### src/rtl/ef_smsdac_dsm.sv
// ef_smsdac_dsm: input sample-and-hold, second-order error-feedback delta-sigma
// requantizer to a 9-bit half-LSB code, and the random-bit LFSR that feeds the
// segmented mismatch-shaping encoder.
module ef_smsdac_dsm #(
    parameter int          OSR  = 16,
    parameter logic [15:0] SEED = 16'hACE1
) (
    input  logic        clk,
    input  logic        rst,
    input  logic        en,
    input  logic [15:0] din,
    input  logic        din_valid,
    output logic        din_ready,
    input  logic        clr_flags,
    output logic        x7,
    output logic [6:0]  x,
    output logic        x_c,
    output logic [6:0]  r,
    output logic        ovf,
    output logic        underrun
);

    localparam int            CW      = (OSR > 1) ? $clog2(OSR) : 1;
    localparam logic [CW-1:0] CNT_MAX = CW'(OSR - 1);

    logic [CW-1:0]       cnt_q, cnt_d;
    logic [15:0]         hold_q, hold_d;
    logic [6:0]          e1_q, e1_d;
    logic [6:0]          e2_q, e2_d;
    logic [8:0]          q9_q, q9_d;
    logic [15:0]         lfsr_q, lfsr_d;
    logic                ovf_q, ovf_d;
    logic                und_q, und_d;

    logic [15:0]         v;
    logic signed [17:0]  w;
    logic signed [17:0]  qf;
    logic                sat_lo, sat_hi, sat;
    logic [8:0]          q;

    // Modulator datapath: offset-binary sample plus shaped error, then quantize.
    always_comb begin
        v      = {~hold_q[15], hold_q[14:0]};
        w      = $signed({2'b00, v}) + $signed({10'b0, e1_q, 1'b0})
                 - $signed({11'b0, e2_q});
        qf     = w >>> 7;
        // w never exceeds 2^17, so qf[17] alone flags a negative quotient.
        sat_lo = qf[17];
        sat_hi = ~qf[17] & (|qf[16:9]);
        sat    = sat_lo | sat_hi;
        if (sat_lo) begin
            q = 9'd0;
        end else if (sat_hi) begin
            q = 9'd511;
        end else begin
            q = qf[8:0];
        end
    end

    assign din_ready = en & (cnt_q == '0);

    // Next-state for counter, hold register, error feedback, LFSR and flags.
    always_comb begin
        cnt_d  = cnt_q;
        hold_d = hold_q;
        e1_d   = e1_q;
        e2_d   = e2_q;
        q9_d   = q9_q;
        lfsr_d = lfsr_q;
        ovf_d  = ovf_q;
        und_d  = und_q;
        if (en) begin
            cnt_d  = (cnt_q == CNT_MAX) ? '0 : cnt_q + 1'b1;
            q9_d   = q;
            lfsr_d = {lfsr_q[14:0], lfsr_q[15] ^ lfsr_q[13] ^ lfsr_q[12] ^ lfsr_q[10]};
            if (clr_flags) begin
                ovf_d = 1'b0;
                und_d = 1'b0;
            end
            if (sat) begin
                e1_d  = 7'd0;
                e2_d  = 7'd0;
                ovf_d = 1'b1;
            end else begin
                // Unsaturated residue w - q*128 is just the low 7 bits of w.
                e1_d = w[6:0];
                e2_d = e1_q;
            end
            if (din_ready) begin
                if (din_valid) begin
                    hold_d = din;
                end else begin
                    und_d = 1'b1;
                end
            end
        end
    end

    // State registers with asynchronous reset to midscale / seed.
    always_ff @(posedge clk or posedge rst) begin
        if (rst) begin
            cnt_q  <= '0;
            hold_q <= 16'd0;
            e1_q   <= 7'd0;
            e2_q   <= 7'd0;
            q9_q   <= 9'd256;
            lfsr_q <= SEED;
            ovf_q  <= 1'b0;
            und_q  <= 1'b0;
        end else begin
            cnt_q  <= cnt_d;
            hold_q <= hold_d;
            e1_q   <= e1_d;
            e2_q   <= e2_d;
            q9_q   <= q9_d;
            lfsr_q <= lfsr_d;
            ovf_q  <= ovf_d;
            und_q  <= und_d;
        end
    end

    assign x7       = q9_q[8];
    assign x        = q9_q[7:1];
    assign x_c      = q9_q[0];
    assign r        = lfsr_q[6:0];
    assign ovf      = ovf_q;
    assign underrun = und_q;

endmodule

### config.mk
export PLATFORM = asap7
export DESIGN_NAME = ef_smsdac_dsm
export DESIGN_NICKNAME = d
export VERILOG_FILES = /design/src/rtl/ef_smsdac_dsm.sv
export SDC_FILE = /design/constraint.sdc
export NUM_CORES = 1
export LEC_CHECK = 0
export BUFFER_PORTS_ARGS = -buffer_cell BUFx4_ASAP7_75t_R
export CORE_UTILIZATION = 25
export CORNER = TC
export DETAILED_ROUTE_END_ITERATION = 16
export PLACE_DENSITY = 0.4
export SYNTH_ARGS = -nofsm -noshare
export SYNTH_HDL_FRONTEND = slang
export SYNTH_SLANG_ARGS = --single-unit
### constraint.sdc
# times in ps, capacitances in fF
create_clock -name clk -period 540 [get_ports clk]
set_clock_uncertainty 15 [all_clocks]
set_input_delay 27 -clock clk [delete_from_list [all_inputs] [get_ports clk]]
set_output_delay 27 -clock clk [all_outputs]
set_load 1 [all_outputs]
==> reports/metrics.cfg, run 1 <==
[clock_network]
root_buffer = BUFx4
clk_path_buf_depth = 2
cts_tree = done
cts_resized = 0
htree_levels = 3
clk_latency_ps = 63
clk_pin_slew_ps = 24
numCtsBuffers = 9
numClockSinks = 61

[finish]
drive_above_1_share = 0.390
syn_to_final_growth_pct = 21.0
num_antenna_cells = 0
final_util = 0.307
layout.nets = 536
fillers = 1073

[timing]
setup_viol = 0
setup_tns_ps = 0
max_slew_margin = 0.356
rsz0062_at_grt = no
drv_slew = 0
fmax_mhz = 2090
tightest_slew_ps = 206
period_needed_ps = 479
hold_viol_final = 0
min_period_over_period = 0.886

[floorplan]
die-area_um2 = 290
design.core.area_um2 = 222
ios = 40
dieHeight_um = 17.0
initial_core_util = 0.254
die_x_um = 17.0
row_count = 55

[detailed_routing]
firstDrtPassIters = 3
final_antenna_net_count = 0
wl_per_cell_um = 1.78
post_drt_via_cell_ratio = 6.01
dr.max_layer_used = M5
wl_mm = 1.11
drt_iter0_markers = 74
drc = 0
wl_m3_um = 512
wl_m2_um = 513
m4WireLength_um = 51
vias = 3746

[power]
p_per_area_nw_per_um2 = 16000
p_leak_nw = 46.0
peakVddDrop_mv = 3.60

[worst_setup_path]
crit_required_ps = 581
rr_worst_depth = 10
r2r_setup_slack_ps = 61
r2r_start = e2_q[3]
critPathKind = register to register
cp_data_arrival_time_ps = 519
crit_top_cell = OAI21x1
rr_endpoint = e2_q[5]
worst_path_max_delay_cell = FAx1
critPathMaxStageDelay_ps = 106
worstSetupStartpointType = register
end_kind = register
path_max_fanout = 15
path_cells = INVx1 -> FAx1 -> NAND2x1 -> OA21x2 -> AO221x2 -> AOI211x1 -> OAI21x1 -> BUFx3 -> OR3x1 -> OAI21x1

[yosys]
syn-cell-area_um2 = 56.4
yosys_warnings = 1
ys_ff_latch = 61
synthFlopType = DFFASRHQNx1
syn_area_per_cell_um2 = 0.145
synth.distinct_cells = 46
ys_seq_area_frac = 0.410
synthCells = 390
async_flop_share = 1.00

[hold_path]
min_path_type = input pin to register
whs_path_depth = 4
hold_path_end = underrun
hp-start = din_valid

[run_status]
status = finished clean

[job]
drv_cap = 0

[placed_design]
portBuffers = 39
dpl.hpwl_um = 807
globalplace.congestion = 0.524

[global_route]
grt_pass1_wl_mm = 1.81
gr-total-overflow = 0
first_global_vias = 3696
grt_max_degree = 45
grt.total_usage = 0.0497

==> synth_stat cells (3+ instances only) <==
cell type / n / area, µm²
NAND2x1: 33 / 2.89
OR3x1: 20 / 1.75
OR4x1: 3 / 0.306
DFFASRHQNx1: 61 / 23.1
AO221x1: 4 / 0.583
BUFx6f: 4 / 0.583
XNOR2x2: 19 / 3.05
INVx1: 53 / 2.32
AOI21x1: 4 / 0.467
NOR2x1: 4 / 0.350
XOR2x2: 11 / 1.76
AO21x2: 4 / 0.408
OA211x2: 4 / 0.467
OA21x2: 44 / 4.49
AND5x1: 3 / 0.350
AO21x1: 19 / 1.66
BUFx2: 24 / 1.75
AND2x2: 6 / 0.525
FAx1: 7 / 1.43
OAI21x1: 22 / 2.57
OR5x1: 5 / 0.583
==> cell usage in the layout (no fill, tap or decap), drive strengths merged, types with 7 or more instances in the layout <==
cell	Yosys	routed
TIEHI	1	61
OA21	44	44
DFFASRHQN	61	61
INV	53	58
FA	7	7
XNOR2	20	20
XOR2	11	11
NAND2	33	33
OR3	20	20
BUF	32	90
AND2	7	7
OAI21	22	22
AO21	23	23
==> layout make-up <==
| type | instances | area (µm²) | area share |
|---|---|---|---|
| multi-input combinational | 243 | 28.2 | 0.413 |
| sequential | 61 | 23.1 | 0.339 |
| timing repair buffer | 79 | 6.95 | 0.102 |
| tap | 110 | 3.21 | 0.0470 |
| tie | 61 | 2.67 | 0.0391 |
| inverter | 53 | 2.33 | 0.0342 |
| clock buffer | 11 | 1.27 | 0.0186 |
| clock inverter | 5 | 0.525 | 0.00769 |
==> worst max-delay path: cells and delay by family, from the launching register on <==
kind            cells  cell delay [ps]
compound gates      5              150
fa+ha+maj           1              106
buf+inv             2               60
flops               1               67
simple gates        2               69
==> where the power goes <==
group	internal [mW]	switching, mW	total (mW)	leakage [nW]
Clock	0.0481	0.0583	0.106	2.22
Sequential	0.213	0.0762	0.289	11.1
Combinational	0.395	0.299	0.694	32.7
==> flip-flops by register name (all words and copies together) (netlist names) <==
signal	flops
cnt_q	4
e1_q	7
e2_q	7
hold_q	16
lfsr_q	16
ovf	1
q9_q	9
underrun	1
==> worst max path at each step <==
stage	startpoint	to	slack (ps)
CTS	e1_q[5]	e1_q[3]	57
floorplan	e1_q[0]	q9_q[6]	99
finish	e2_q[3]	e2_q[5]	61
global placement	e1_q[5]	e1_q[3]	65
detailed placement	e1_q[5]	e1_q[3]	63
global route	e1_q[5]	e2_q[2]	36
==> cell families (layout without fill, tap and decap cells) <==
logic type / Yosys count / count (layout) / share of synthesized area
flip-flops: 61 / 61 / 0.410
XOR/XNOR: 31 / 31 / 0.0883
buffers and inverters: 85 / 148 / 0.0896
AO/OA/AOI/OAI: 116 / 116 / 0.231
other: 1 / 61 / 0.000775
adder cells (fa/ha/maj): 10 / 10 / 0.0325
AND/OR/NAND/NOR: 86 / 86 / 0.148
==> routing by layer <==
layer / vias to the layer above / GRT usage
M1: 1458 / -
M2: 2144 / 0.123
M3: 109 / 0.0906
M4: 35 / 0.0130
M5: 0 / 0.0182
M6: 0 / 0
M7: - / 0
==> repair_timing <==
item | in CTS | in global routing
hold buffers | 36 | 0
endpoints found under the hold margin | 44 | 0
setup buffers | 0 | 0
==> metrics by stage <==
step | hold WS (ps) | setup slack, ps | instance area [µm²] | instances | total power [mW]
after CTS | 3.41 | 56.7 | 68.3 | 623 | 1.10
after floorplan | 22.7 | 99.0 | 59.1 | 450 | 0.917
after global placement | 42.2 | 65.0 | 63.9 | 571 | 0.988
final | 5.23 | 61.4 | 68.3 | 623 | 1.09
after global routing | 3.87 | 35.6 | 68.3 | 623 | 1.14
after detailed placement | 42.7 | 62.7 | 63.9 | 571 | 0.989
No activity file was read; power rests on OpenSTA's default activity.
==> run 2, diff against run 1 <==
Settings changed: PLACE_DENSITY 0.4 to unset, PLACE_DENSITY_LB_ADDON set to 0.25.
==> reports/metrics.cfg, run 2 (same netlist as run 1, synthesis figures left out) <==
[placed_design]
portBuffers = 39  ; unchanged
globalplace.congestion = 0.546  ; +4.1%
dpl.hpwl_um = 782  ; -3.1%
pre_cts_slack_ps = 59.2  ; -3.49 ps
placed_area_um2 = 64.0  ; +0.14%
dp.cells = 572  ; +0.18%

[timing]
hold_ws_ps = 4.89  ; -0.338 ps
hold_viol_final = 0  ; unchanged
rsz0062_at_grt = no
max_slew_margin = 0.278  ; -0.0773
drv_slew = 0  ; unchanged
fmax_mhz = 2050  ; -1.7%
setup_viol = 0  ; unchanged
period_needed_ps = 487  ; +8.46 ps
setup_slack_ps = 52.9  ; -8.46 ps
min_period_over_period = 0.902  ; +0.0157
tightest_slew_ps = 231  ; +24.7 ps
setup_tns_ps = 0  ; unchanged

[power]
p_leak_nw = 46.3  ; +0.86%
peakVddDrop_mv = 3.12  ; -13%
p_seq_frac = 0.264  ; about the same
power_frac_clock = 0.098  ; about the same
intPower_mw = 0.661  ; +0.64%
p_per_area_nw_per_um2 = 15900  ; about the same
p_sw_frac = 0.395  ; -0.00220
power_frac_comb = 0.638  ; about the same
p_total_mw = 1.09  ; +0.28%
p_switching_mw = 0.432  ; -0.28%

[finish]
fillers = 1090  ; +1.6%
fin_area_um2 = 68.5  ; +0.36%
stdcell_count = 626  ; +0.48%
layout.nets = 539  ; +0.56%
drive_above_1_share = 0.393  ; +0.00355
final_util = 0.309  ; +0.00112
num_antenna_cells = 0  ; unchanged
top_regs = hold_q (16), lfsr_q (16), q9_q (9)
syn_to_final_growth_pct = 21.4
final_cell_mix = DFFASRHQNx1 (61), TIEHIx1 (61), INVx1 (52)

[floorplan]
dieHeight_um = 17.0  ; unchanged
die-area_um2 = 290  ; unchanged
design.core.area_um2 = 222  ; unchanged
initial_core_util = 0.254  ; unchanged
row_count = 55  ; unchanged
ios = 40  ; unchanged
die_x_um = 17.0  ; unchanged

[global_route]
grt_pass1_wl_mm = 1.77  ; -2.3%
first_global_vias = 3627  ; -1.9%
grt_max_degree = 47  ; +4.4%
grt.total_usage = 0.0484  ; -0.00127
gr-total-overflow = 0  ; unchanged

[clock_network]
clk_latency_ps = 64  ; about the same
numCtsBuffers = 9  ; unchanged
root_buffer = BUFx4
htree_levels = 3  ; unchanged
clk_path_buf_depth = 2  ; unchanged
clk_pin_slew_ps = 24  ; about the same
numClockSinks = 61  ; unchanged
cts_tree = done

[detailed_routing]
wl_m2_um = 483  ; -5.8%
drc = 0  ; unchanged
firstDrtPassIters = 3  ; unchanged
wl_per_cell_um = 1.76  ; -1.6%
vias = 3836  ; +2.4%
wl_m3_um = 525  ; +2.5%
post_drt_via_cell_ratio = 6.13  ; +1.9%
final_antenna_net_count = 0  ; unchanged
dr.max_layer_used = M5
drt_iter0_markers = 55  ; -26%
m4WireLength_um = 53  ; +3.9%
wl_mm = 1.10  ; -1.1%

[worst_setup_path]
crit_family = compound AO/OA/AOI/OAI gates
worstSetupStartpointType = register
end_kind = register
crit_top_cell = OAI21x1
path_max_fanout = 15  ; unchanged
cp_data_arrival_time_ps = 528  ; +8 ps
crit_required_ps = 581  ; about the same
path_cells = FAx1 -> NAND2x1 -> OA21x2 -> AO221x2 -> AOI211x1 -> OAI21x1 -> BUFx3 -> OR3x1 -> OAI21x1
path_buf_inv = 1  ; -1
critPathKind = register to register
critPathMaxStageDelay_ps = 116  ; +11 ps
worst_path_max_delay_cell = FAx1

[job]
drv_cap = 0  ; unchanged

[hold_path]
min_path_type = input pin to asynchronous set/reset pin

[run_status]
status = finished clean

-- run 2: path summary, 6_finish.rpt --
path,slack (ps),endpoint,startpoint,depth (start not counted)
worst max-delay path,53,e2_q[1],e1_q[2],9
worst min-delay path,5,q9_q[4],rst,2
worst max register to register,53,e2_q[1],e1_q[2],9
worst min register to register,41,e2_q[5],e2_q[5],1
max in group asynchronous,391,e2_q[6],rst,3
min in group clk,7,underrun,din_valid,4
-- run 2: what timing repair did --
| item | 4_1_cts | 5_1_grt |
|---|---|---|
| resized for setup | 0 | 0 |
| hold buffers | 38 | 0 |
| setup endpoints to repair | 0 | 0 |
| setup buffers | 0 | 0 |
| hold endpoints to repair | 18 | 0 |
-- run 2: metal layers --
metal,track usage,up-vias
M4,0.0119,31
M3,0.0931,128
M2,0.113,2212
M5,0.0194,0
M6,0,0
M7,0,-
M1,-,1465
-- run 2: power groups by stage --
stage,Combinational (mW),Clock [mW],Sequential [mW]
floorplan,0.658,0,0.259
global placement,0.685,0,0.293
detailed placement,0.692,0,0.294
CTS,0.701,0.110,0.290
global route,0.731,0.115,0.295
finish,0.697,0.107,0.289
-- run 2: layout make-up --
cell class,instances,area [µm²],area share
Inverter,53,2.33,0.0340
Sequential cell,61,23.1,0.337
Timing Repair Buffer,82,7.19,0.105
Multi-Input combinational cell,243,28.2,0.412
Tap cell,110,3.21,0.0468
Clock buffer,11,1.30,0.0189
Clock inverter,5,0.510,0.00745
Tie cell,61,2.67,0.0389
